## src/rtl/bit_serial_mac.sv

```systemverilog
// Bit-serial multiply-accumulate: dot product of N weights with N activations,
// one activation bit-plane per cycle (MSB first), with optional cross-vector accumulation.
module bit_serial_mac #(
  parameter int N       = 16,
  parameter int WW      = 3,
  parameter int AW      = 4,
  parameter int ACC_EXT = 4,
  localparam int PW     = WW + $clog2(N + 1),
  localparam int OW     = WW + AW + $clog2(N + 1) + ACC_EXT
) (
  input  logic           CLK,
  input  logic           reset_n,
  input  logic           in_valid,
  output logic           in_ready,
  input  logic           acc_clear,
  input  logic [N*WW-1:0] weights,
  input  logic [N*AW-1:0] acts,
  output logic           out_valid,
  input  logic           out_ready,
  output logic [OW-1:0]  out,
  output logic           busy
);

  // The dot product of one vector never exceeds PW + AW bits.
  localparam int DW = PW + AW;
  localparam int KW = (AW > 1) ? $clog2(AW) : 1;

  typedef enum logic [1:0] {IDLE, RUN, DONE} state_t;

  state_t          state, state_nxt;
  logic [N*WW-1:0] w_q;
  logic [N*AW-1:0] a_q;
  logic            clr_q;
  logic [DW-1:0]   dot, dot_nxt;
  logic [KW-1:0]   k;
  logic [PW-1:0]   psum;
  logic            accept;

  assign accept  = in_valid && (state == IDLE);
  assign dot_nxt = (dot << 1) + DW'(psum);

  // NOTE: every variable written here gets a default first, so no latch is inferred.
  always_comb begin
    psum = '0;
    for (int i = 0; i < N; i++) begin
      if (a_q[i*AW + int'(k)]) psum = psum + PW'(w_q[i*WW +: WW]);
    end
  end

  always_comb begin
    state_nxt = state;
    in_ready  = 1'b0;
    out_valid = 1'b0;
    busy      = 1'b1;
    unique case (state)
      IDLE: begin
        in_ready = 1'b1;
        busy     = 1'b0;
        if (in_valid) state_nxt = RUN;
      end
      RUN:  if (k == '0) state_nxt = DONE;
      DONE: begin
        out_valid = 1'b1;
        if (out_ready) state_nxt = IDLE;
      end
      default: state_nxt = IDLE;
    endcase
  end

  // NOTE: all state is reset, including the operand latches, so no X reaches the outputs.
  always_ff @(posedge CLK or negedge reset_n) begin
    if (!reset_n) begin
      state <= IDLE;
      w_q   <= '0;
      a_q   <= '0;
      clr_q <= 1'b0;
      dot   <= '0;
      k     <= '0;
      out   <= '0;
    end else begin
      // NOTE: non-blocking assignments so every register samples pre-edge values.
      state <= state_nxt;
      if (accept) begin
        w_q   <= weights;
        a_q   <= acts;
        clr_q <= acc_clear;
        dot   <= '0;
        k     <= KW'(AW - 1);
      end else if (state == RUN) begin
        dot <= dot_nxt;
        k   <= k - KW'(1);
        // Last bit-plane: fold the finished dot into the running result, wrapping at OW bits.
        if (k == '0) out <= (clr_q ? '0 : out) + OW'(dot_nxt);
      end
    end
  end

endmodule

```

## config.mk

```make
export PLATFORM = asap7
export DESIGN_NAME = bit_serial_mac
export DESIGN_NICKNAME = d
export VERILOG_FILES = /design/src/rtl/bit_serial_mac.sv
export SDC_FILE = /design/constraint.sdc
export NUM_CORES = 1
export LEC_CHECK = 0
export BUFFER_PORTS_ARGS = -buffer_cell BUFx2_ASAP7_75t_R
export CAP_MARGIN = 5
export CORE_MARGIN = 1
export CORE_UTILIZATION = 55
export CORNER = BC
export DETAILED_ROUTE_END_ITERATION = 6
export GPL_ROUTABILITY_DRIVEN = 0
export PLACE_DENSITY = 0.8
export SETUP_SLACK_MARGIN = 5.0
export SLEW_MARGIN = 40
export SYNTH_ARGS = -nofsm -noshare
export SYNTH_HDL_FRONTEND = slang
export SYNTH_SLANG_ARGS = --single-unit
```

## constraint.sdc

```tcl
# times in ps, capacitances in fF
create_clock -name CLK -period 1605 [get_ports CLK]
set_clock_uncertainty 15 [all_clocks]
set_input_delay 160.5 -clock CLK [delete_from_list [all_inputs] [get_ports CLK]]
set_output_delay 160.5 -clock CLK [all_outputs]
set_load 2 [all_outputs]
```

# --- Word level (Yosys, flattened, before mapping) ---
# Index checks and enable logic that the tools add are counted.
word_totals:
  inputBits: 117
  word_cells: 143
  register_bits: 144
  output_inout_bits: 19
op_classes:
  bitwise_logic: 1
  n_addsub: 33
  magnitude_cmp: 16
  reduce_logical: 6
  muxes: 75
  eq_ne: 5
op_table:
  columns: ["cell", "count"]
  rows:
  - ["adder 8 x 3 -> 8 bit", 14]
  - ["two-way mux 8 bit", 14]
  - ["binary-select mux 1 bit (select 6 bit)", 15]
  - ["adder 6 x 2 -> 7 bit (first input constant)", 8]
  - ["< comparator 7 bit (second input constant)", 8]
  - ["two-way mux 1 bit", 34]
  - ["< comparator 6 x 7 -> 1 bit (second input constant)", 4]
  - ["adder 5 x 2 -> 6 bit (first input constant)", 4]
  - ["two-way mux 11 bit", 2]
  - ["adder 16 x 12 -> 16 bit", 1]
  - ["two-way mux 16 bit", 1]
  - ["< comparator 5 x 7 -> 1 bit (second input constant)", 2]
  - ["adder 12 x 8 -> 12 bit", 1]
  - ["adder 4 x 2 -> 5 bit (first input constant)", 2]
  - ["two-way mux 2 bit", 5]
  - ["< comparator 2 x 7 -> 1 bit (second input constant)", 1]
  - ["< comparator 4 x 7 -> 1 bit (second input constant)", 1]
  - ["!= test 2 bit (second input constant)", 3]
  - ["case mux 2 bit (3 select lines)", 1]
  - ["AND reduction 3 bit", 2]
  - ["adder 3 x 2 -> 4 bit (first input constant)", 1]
  - ["adder 3 x 3 -> 4 bit", 1]
  - ["zero test 2 bit", 2]
  - ["two-way mux 4 bit", 1]
  - ["other kinds (8)", 8]

# --- Logic depth before layout (Yosys ltp) ---
# Gate-level depths: netlist of the first run.
depth:
  depth_word: 36
  ltp_mapped: 74
  ltp_nobuf: 72

# --- Worst setup path before layout of the first run ---
# Ideal clock, no wire load.
synth_path:
  path_type: "reg-to-reg"
  start: "register k[1]"
  end: "register out[14]"
  path_stages_with_launch: 75
  t_required_ps: 1575.3
  setup_time_ps: 14.7
  period_less_slack_ps: 1774.8
  arrival_ps: 1745.1
  setup_slack_ps: -169.8
  n_path_buf: 2
  cell_sequence: "DFFASRHQNx1 INVx1 BUFx3 BUFx2 AO211x2 AND2x2 NOR2x1 AND2x2 FAx1 INVx1 OAI21x1 OAI21x1 FAx1 AOI21x1 FAx1 INVx1 OAI21x1 NAND2x1 (+39 left out) OA211x2 AO32x1 NOR2x1 XNOR2x2 XOR2x2 XNOR2x2 FAx1 INVx1 FAx1 INVx1 AO31x2 AO32x1 OA31x2 AO221x1 AO21x2 OA211x2 NAND2x1 XNOR2x2"
synth_via:
  elab_chain_len: 35
  word_cells_on_any_way: 97
  cone_classes: "add/sub (32); mux (63); reduce/logical (2)"
synth_rtl:
  columns: ["element", "line", "rtl"]
  rows:
  - ["from (decl)", "35", "logic [KW-1:0] k;"]
  - ["from (signal assigned)", "88", "k <= KW'(AW - 1);"]
  - ["from (signal assigned)", "91", "k <= k - KW'(1);"]
  - ["adder 3 x 2 -> 4 bit / binary-select mux 1 bit (select 2 bit) (equally long branches)", "46", "if (a_q[i*AW + int'(k)]) psum = psum + PW'(w_q[i*WW +: WW]);"]
  - ["binary-select mux 1 bit (select 6 bit) / two-way mux 1 bit (equally long branches)", "46", null]
  - ["two-way mux 1 bit (implied by the code) / two-way mux 3 bit (equally long branches)", "46", null]
  - ["two-way mux 1 bit (implied by the code) / adder 3 x 3 -> 4 bit (equally long branches)", "46", null]
  - ["two-way mux 4 bit", "46", null]
  - ["adder 8 x 3 -> 8 bit", "46", null]
  - ["two-way mux 8 bit", "46", null]
  - ["adder 8 x 3 -> 8 bit", "46", null]
  - ["(+19 left out)", null, null]
  - ["adder 8 x 3 -> 8 bit", "46", null]
  - ["two-way mux 8 bit", "46", null]
  - ["adder 8 x 3 -> 8 bit", "46", null]
  - ["two-way mux 8 bit", "46", null]
  - ["adder 8 x 3 -> 8 bit", "46", null]
  - ["two-way mux 8 bit", "46", null]
  - ["adder 12 x 8 -> 12 bit", "40", "assign dot_nxt = (dot << 1) + DW'(psum);"]
  - ["adder 16 x 12 -> 16 bit", "93", "if (k == '0) out <= (clr_q ? '0 : out) + OW'(dot_nxt);"]
  - ["to (signal assigned)", "93", null]
  - ["to (decl)", "20", "output logic [OW-1:0] out,"]
# Several ways; a longest one is shown, not always the timed one. The select of a mux whose other input is x is not followed.
# A chain may end at the register's enable or synchronous reset.

# --- Final worst setup path of the first run ---
layout_path:
  start: "register k[0]"
  end: "register out[14]"
# Same word-level chain as after synthesis.

==> out/results.txt, run 1 <==
Outcome -> finished, violations left
Failing checks -> setup timing
CTS H-tree lvls -> 4
Vias in the first global route -> 12100
Clock sink total -> 144
WS Path Type -> reg2reg
Die Y-Extent -> 19.8 um
Routing usage on M2 -> 25.7%
Non-filler instance count after layout -> 1810
Pin count of the biggest net entering global routing -> 96
Fillers -> 1513
Grt M3 use -> 22.9%
Core area -> 311 sq um
Post-place instance area -> 196 sq um
Number of CTS-inserted buffers -> 17
Most used cell, CP -> FAx1
Hold EP -> dot[0]
Top achievable clock speed -> 0.595 GHz
Post-route setup slack -> -76.3 ps
Global route hottest layer -> M2
Synth unique cells -> 47
Die area -> 391 sq um
First-pass GRT wire length -> 5.75 mm
Worst Tran Pin Value -> 168 ps
Slew Limit Fails -> 0
FP Rows -> 65
R2R Path Start -> k[0]
Setup WS pre-CTS -> -139 ps
Hold path start -> dot[0]
Post-synthesis sequential area ratio -> 31.4%
Worst reg2reg setup slack -> -76 ps
Crit-path max cell delay -> 56 ps
Hold crit path type -> reg2reg
CTS root buf -> BUFx4
Gr ovfl total -> 0
Synth warn -> 1
CP startpoint kind -> flop
Crit path max fanout -> 4
Reg2reg end -> out[14]
R2R cell count -> 74
N_diodes -> 0
Dpl cells -> 1748
Final setup viols -> 9
Critical Path RT -> 1639 ps
Fraction of layout cells with a size suffix above 1 -> 35.8%
Syn avg cell area -> 0.132 sq um
Worst Hold Depth -> 2
Asr flop ratio synth -> 100%
Initial Util -> 56.0%
CTS Buffer Depth -> 2
DRC -> 0
Post-synthesis register bit count -> 144
Critical Path AT -> 1715 ps
Post-Synthesis Cells -> 1322
Core Util, Final -> 65.9%
Setup crit end kind -> flop
Via-to-Cell Ratio -> 7.30
Gr usage total -> 11.2%
Fin area -> 205 sq um
Detailed placement HPWL -> 2.68 mm
Drt wl/cell -> 1.96 um
Hold Violations, Final -> 0
Hold buffers post-CTS -> 0
Initial drt markers -> 330
TritonCTS clock tree -> built
Most used DFF post-synth -> DFFASRHQNx1
Clk pin slew, worst setup/hold paths -> 14 ps
Io pins -> 136
I/O Buffers -> 135
MaxCap Viol Count -> 0
Pre-antenna DRT Iters -> 4
Detail Route Antenna Nets -> 0
Rel. slew slack -> 47.6%
Post-Syn Area -> 174 sq um
Later-pin clock latency in the skew report -> 66 ps
Die X -> 19.8 um
Nets -> 1811
DR vias -> 13200
Routed WL -> 3.54 mm
Period Utilization, post-route -> 105%
RSZ-0062 raised after global routing -> true
Routing usage on M4 -> 3.22%
P&R area growth vs syn -> 17.7%
Minimum clock period -> 1681 ps
CP max-delay cell -> DFFASRHQNx1
-- cells in the mapped netlist (6+ instances only) --
library cell,number,area (sq um)
AOI22x1,6,0.875
AND4x1,37,3.78
NOR2x1,174,15.2
OAI21x1,22,2.57
OA31x2,8,1.75
NAND2x1,67,5.86
BUFx2,51,3.72
DFFASRHQNx1,144,54.6
OA21x2,36,3.67
BUFx3,10,0.875
AOI21x1,23,2.68
AOI211x1,9,1.57
OA211x2,47,5.48
AO32x1,6,0.700
OR3x1,46,4.02
XOR2x2,20,3.21
INVx1,114,4.99
AO21x1,171,15.0
OR2x2,38,3.32
MAJx2,17,2.23
AO211x2,15,3.50
OR5x1,8,0.933
XNOR2x2,55,8.82
FAx1,26,5.31
OR4x1,36,3.67
AND3x1,24,2.10
AND2x2,52,4.55
AO221x1,6,0.875
BUFx6f,8,1.17
-- kinds of logic after synthesis --
family,synth area share [%]
AO/OA/AOI/OAI,23.9
XOR/XNOR,7.22
adder cells (fa/ha/maj),4.33
buffers and inverters,6.85
flip-flops,31.4
other,0.0251
AND/OR/NAND/NOR,26.3
-- flip-flops by register name (all words and copies together), names as in the netlist --
register  cells
out          16
state         2
k             2
dot          11
clr_q         1
w_q          48
a_q          64
-- cell usage in the layout, fill, tap and decap left out, types with 8 or more instances in the layout --
cell	synthesis	routed
BUFx2	51	135
AOI21x1	23	23
AND4x1	37	37
AO21x1	171	170
OR3x1	46	46
AOI211x1	9	9
OA31x2	8	8
XOR2x2	20	20
TIEHIx1	1	144
INVx1	114	114
BUFx3	10	115
OR2x2	38	38
OAI21x1	22	22
BUFx10	0	16
AND2x2	52	47
OA21x2	36	36
FAx1	26	26
OR4x1	36	36
XNOR2x2	55	55
INVx3	0	8
AO211x2	15	15
NAND2x1	67	66
OA211x2	47	47
MAJx2	17	17
AND3x1	24	23
DFFASRHQNx1	144	144
OR5x1	8	8
NOR2x1	174	172
-- what timing repair did --
| action | in CTS | in global routing |
|---|---|---|
| setup buffers | 22 | 7 |
| endpoints found under the setup margin | 14 | 13 |
| resized for setup | 2 | 4 |
| gates cloned | 0 | 0 |
| pin swaps | 32 | 49 |
-- area by class of cell --
cell class              count  area [sq um]  area share (%)
clock inverters            13          1.30           0.634
well taps                 130          3.79            1.85
clock buffers              18          3.44            1.68
multi-input cells         986           108            52.7
inverters                 115          5.06            2.47
flip-flops and latches    144          54.6            26.7
repair buffers            260          22.3            10.9
tie cells                 144          6.30            3.08
-- stage by stage --
stage	hold slack, ps	setup TNS (ps)
after CTS	31.2	-279
final	31.5	-394
after global routing	32.9	-954
after global placement	30.8	-554
after detailed placement	30.6	-995
after floorplan	29.6	-658
-- routing by layer --
| layer | up-vias | wire length, um |
|---|---|---|
| M1 | 5049 | - |
| M2 | 7178 | 1220 |
| M3 | 884 | 1810 |
| M4 | 96 | 410 |
| M5 | 0 | 102 |
| M6 | 0 | 0 |
| M7 | - | 0 |
-- worst max path at each step --
| stage | startpoint | endpoint | slack, ps | cells after the start |
|---|---|---|---|---|
| 3_5_place_dp | k[0] | out[14] | -139 | 72 |
| 4_1_cts | k[0] | out[14] | -59 | 74 |
| 6_report | k[0] | out[14] | -76 | 74 |
| 5_1_grt | k[0] | out[14] | -136 | 74 |
| 3_3_place_gp | k[0] | out[14] | -95 | 72 |
| 2_1_floorplan | k[1] | out[14] | -114 | 74 |
-- critical path: cells and delay by family, from the launching register on --
family,cells,cell delay [ps]
adder cells (fa/ha/maj),16,544
XOR/XNOR,10,245
AO/OA/AOI/OAI,25,467
flip-flops,1,56
buffers and inverters,9,127
AND/OR/NAND/NOR,14,199
Power of run 1 is left out: the tool's default activity adds up to more than one toggle a clock period on the data nets, which glitch-free logic cannot reach.
==> run 2: changes to the inputs <==
MAX_ROUTING_LAYER = M5   (was unset)
==> out/results.txt, run 2 (same netlist as run 1, synthesis figures left out) <==
Outcome -> finished, violations left
Failing checks -> setup timing
Reg2reg end -> out[14]
Hold EP -> dot[0]
Largest register by flop count -> a_q
Clock sink total -> 144
Later-pin clock latency in the skew report -> 65 ps
First-pass GRT wire length -> 5.67 mm
Core Util, Final -> 66.1%
Fraction of layout cells with a size suffix above 1 -> 36.0%
Setup crit end kind -> flop
Non-filler instance count after layout -> 1813
Commonest non-fill, non-tap cells in the layout -> NOR2x1, AO21x1, DFFASRHQNx1, TIEHIx1, BUFx2
Via-to-Cell Ratio -> 7.28
Number of CTS-inserted buffers -> 17
Top achievable clock speed -> 0.596 GHz
Worst path bufs/invs -> 11
Pre-antenna DRT Iters -> 6
Clk pin slew, worst setup/hold paths -> 13 ps
R2R cell count -> 76
Minimum clock period -> 1678 ps
DR vias -> 13200
Multi-input gate area -> 108 sq um
Largest register FFs -> 64
M4 Wirelength -> 340 um
Drt wl/cell -> 1.94 um
Nets -> 1814
DRC -> 0
CP startpoint kind -> flop
Largest regs -> a_q: 64 flops, w_q: 48 flops, out: 16 flops
TritonCTS clock tree -> built
RSZ-0062 raised after global routing -> true
CTS root buf -> BUFx4
Final setup viols -> 8
MaxCap Viol Count -> 0
Period Utilization, post-route -> 105%
Crit path max fanout -> 5
Initial drt markers -> 308
N_diodes -> 0
WS Path Type -> reg2reg
Most common cell after layout, fill and taps aside -> NOR2x1
Worst reg2reg setup slack -> -73 ps
Most used cell, CP -> FAx1
CP max-delay cell -> FAx1
P&R area growth vs syn -> 18.0%
Routed WL -> 3.51 mm
Reg area -> 54.6 sq um
Dpl cells -> 1748
Detail Route Antenna Nets -> 0
Detailed placement HPWL -> 2.67 mm
Slew Limit Fails -> 0
Hold buffers post-CTS -> 0
Vias in the first global route -> 12100
Hold crit path type -> reg2reg
Initial Util -> 56.0%
Worst Hold Depth -> 2
Critical Path RT -> 1639 ps
M3 WL -> 1.80 mm
Rel. slew slack -> 44.0%
Core area -> 311 sq um
R2R Path Start -> k[0]
M2 WL -> 1.28 mm
Hold path start -> dot[0]
Worst Tran Pin Value -> 179 ps
Io pins -> 136
Crit-path max cell delay -> 55 ps
FP Rows -> 65
Die X -> 19.8 um
Die Y-Extent -> 19.8 um
Pin count of the biggest net entering global routing -> 114
Fillers -> 1593
Post-route setup slack -> -72.6 ps
I/O Buffers -> 135
Gr usage total -> 14.3%
Hold Violations, Final -> 0
Gr ovfl total -> 0
Critical Path AT -> 1712 ps
CP top delay family -> adder cells
Die area -> 391 sq um
CTS H-tree lvls -> 4
CTS Buffer Depth -> 2
[run 2: per-stage QoR]
step	area (sq um)	worst slack, ps	TNS, ps	hold slack [ps]
finish	205	-72.6	-360	31.4
global placement	195	-96.1	-553	31.0
CTS	204	-54.9	-239	31.2
global route	205	-134	-923	32.9
floorplan	181	-114	-658	29.6
detailed placement	196	-136	-926	31.0
[run 2: final cells by class]
type                            instances  area share, %
Clock buffer                           22           2.13
Multi-Input combinational cell        986           52.6
Tap cell                              130           1.85
Inverter                              115           2.46
Timing Repair Buffer                  263           10.7
Clock inverter                          9          0.618
Sequential cell                       144           26.6
Tie cell                              144           3.07
[run 2: how the worst max path moves through the flow]
stage / startpoint / end / cells after the start
floorplan: k[1] / out[14] / 74
global placement: k[0] / out[14] / 72
detailed placement: k[0] / out[14] / 72
CTS: k[0] / out[14] / 74
global route: k[0] / out[14] / 76
finish: k[0] / out[14] / 76
[run 2: worst min-delay path, stage by stage (launching register included)]
cell,delay [ps]
DFFASRHQNx1,40
OR3x1,13
OAI21x1,6
[run 2: routing by layer]
layer	global-route usage, %	share of wire (%)	vias up
M1	-	-	5055
M2	26.0	36	7209
M3	22.7	51	852
M4	2.28	9.7	85
M5	2.65	2.7	0
M6	-	0	0
M7	-	0	-
[run 2: what timing repair did]
item	CTS	global route
resized for setup	1	7
endpoints found under the setup margin	13	12
setup buffers	21	18
gates cloned	0	0
pin swaps	20	48
Power of run 2 is left out for the same reason.
==> run 3: changes to the inputs <==
ABC_AREA = 1   (was unset)
CORE_UTILIZATION = 54   (was 55)
PLACE_DENSITY = 0.79   (was 0.8)
==> out/results.txt, run 3 <==
Outcome -> finished clean
Detail Route Antenna Nets -> 0
Asr flop ratio synth -> 100%
Gr usage total -> 13.4%
Drt wl/cell -> 1.81 um
Post-Synthesis Cells -> 1235
Via-to-Cell Ratio -> 6.75
CP startpoint kind -> flop
Die area -> 365 sq um
Later-pin clock latency in the skew report -> 64 ps
Area fraction of the dominant cell type after synthesis -> 34.6%
CTS H-tree lvls -> 4
Die X -> 19.1 um
Initial drt markers -> 205
Post-Syn Area -> 158 sq um
WS Path Type -> reg2reg
Io pins -> 136
Top cell type by total area after synthesis -> DFFASRHQNx1
Core Util, Final -> 63.1%
Vias in the first global route -> 10300
Clock sink total -> 144
Post-synthesis sequential area ratio -> 34.6%
Fillers -> 1514
Rel. slew slack -> 64.9%
Period Utilization, post-route -> 95.3%
Largest regs -> a_q: 64 flops, w_q: 48 flops, out: 16 flops
Clk pin slew, worst setup/hold paths -> 12 ps
Commonest cells in the netlist -> NOR2x1, INVx1, AO21x1
Synth unique cells -> 38
Synth warn -> 1
Final setup viols -> 0
DRC -> 0
Setup crit end kind -> flop
Nets -> 1658
Non-filler instance count after layout -> 1652
Top achievable clock speed -> 0.654 GHz
Hold Violations, Final -> 0
Largest register FFs -> 64
RSZ-0062 raised after global routing -> false
Dpl cells -> 1601
Crit-path max cell delay -> 51 ps
Critical Path RT -> 1638 ps
Fraction of layout cells with a size suffix above 1 -> 21.5%
Pin count of the biggest net entering global routing -> 131
M2 WL -> 1.15 mm
Core area -> 290 sq um
Crit path max fanout -> 6
Routed WL -> 2.99 mm
Count leader, synth -> NOR2x1
TritonCTS clock tree -> built
Detailed placement HPWL -> 2.35 mm
Most used cell, CP -> FAx1
DR vias -> 11200
First-pass GRT wire length -> 4.94 mm
CP max-delay cell -> DFFASRHQNx1
N_diodes -> 0
Initial Util -> 54.4%
CTS Buffer Depth -> 2
MaxCap Viol Count -> 0
CTS root buf -> BUFx4
Post-synthesis register bit count -> 144
P&R area growth vs syn -> 15.9%
Hold buffers post-CTS -> 0
Commonest non-fill, non-tap cells in the layout -> NOR2x1, INVx1, AO21x1, DFFASRHQNx1, TIEHIx1
Largest register by flop count -> a_q
I/O Buffers -> 135
M4 Wirelength -> 289 um
Most common cell after layout, fill and taps aside -> NOR2x1
Gr ovfl total -> 0
Multi-input gate area -> 91.7 sq um
Critical Path AT -> 1562 ps
Minimum clock period -> 1529 ps
Die Y-Extent -> 19.1 um
Hold crit path type -> reg2reg
Most used DFF post-synth -> DFFASRHQNx1
TNS Setup -> 0 ps
Pre-antenna DRT Iters -> 3
Reg area -> 54.6 sq um
Number of CTS-inserted buffers -> 17
FP Rows -> 63
M3 WL -> 1.47 mm
Worst Tran Pin Value -> 112 ps
Syn avg cell area -> 0.128 sq um
Slew Limit Fails -> 0
Synth top area cells -> DFFASRHQNx1, NOR2x1, AOI21x1, AO21x1, OAI21x1
## run 3: cell types whose count changed in the layout (fill, tap and decap cells not counted), moves of 45 or more
cell,previous run,this run
XNOR2x2,55,7
OR3x1,46,1
BUFx3,120,18
OAI21x1,22,95
AOI21x1,23,115
INVx1,114,176
## run 3: path summary, 6_finish.rpt
kind	slack [ps]	endpoint	startpoint	depth (start not counted)
max	76	out[15]	k[0]	74
min	36	out[12]	out[12]	2
max reg2reg	76	out[15]	k[0]	74
min reg2reg	36	out[12]	out[12]	2
max in group asynchronous	1344	w_q[23]	reset_n	4
min in group asynchronous	85	out[11]	reset_n	1
## run 3: cell type report
cell class                 count  share of cell area [%]
clock buffer                  19                    2.06
clock inverter                11                   0.534
inverter                     184                    4.48
multi-input combinational    862                    50.1
sequential                   144                    29.8
tap                          126                    2.01
tie                          144                    3.44
timing repair buffer         162                    7.57
## run 3: routing by layer
metal / vias up / part of all wire [%] / track usage [%]
M6: 0 / 0 / -
M1: 4335 / - / -
M3: 682 / 49 / 20.1
M2: 6036 / 38 / 25.7
M5: 0 / 3.1 / 2.55
M4: 103 / 9.7 / 2.14
M7: - / 0 / -
## run 3: cells by family after synthesis
group	after synthesis	synth area share, %
compound gates	421	28.3
simple gates	373	22.0
buf+inv	228	7.47
flops	144	34.6
xor+xnor	41	4.20
fa+ha+maj	27	3.44
other cells	1	0.0277
## run 3: through the flow
step	instance area [sq um]	hold slack (ps)	setup slack, ps
floorplan	164	33.9	76.7
detailed placement	175	35.3	-9.72
global route	183	37.7	2.11
CTS	180	36.7	6.33
finish	183	36.5	75.6
global placement	175	36.1	37.6
## run 3: worst max-delay path: cells and delay by family, from the launching register on
kind | cells | cell delay, ps
xor+xnor | 1 | 18
flops | 1 | 51
simple gates | 16 | 225
compound gates | 28 | 465
buf+inv | 11 | 139
fa+ha+maj | 18 | 589
## run 3: repair_timing
| action | 4_1_cts | 5_1_grt |
|---|---|---|
| setup buffers | 3 | 12 |
| endpoints found under the setup margin | 5 | 11 |
| pin swaps | 5 | 28 |
| gates cloned | 0 | 0 |
| gates resized for setup | 1 | 5 |
Power of run 3 is left out for the same reason.
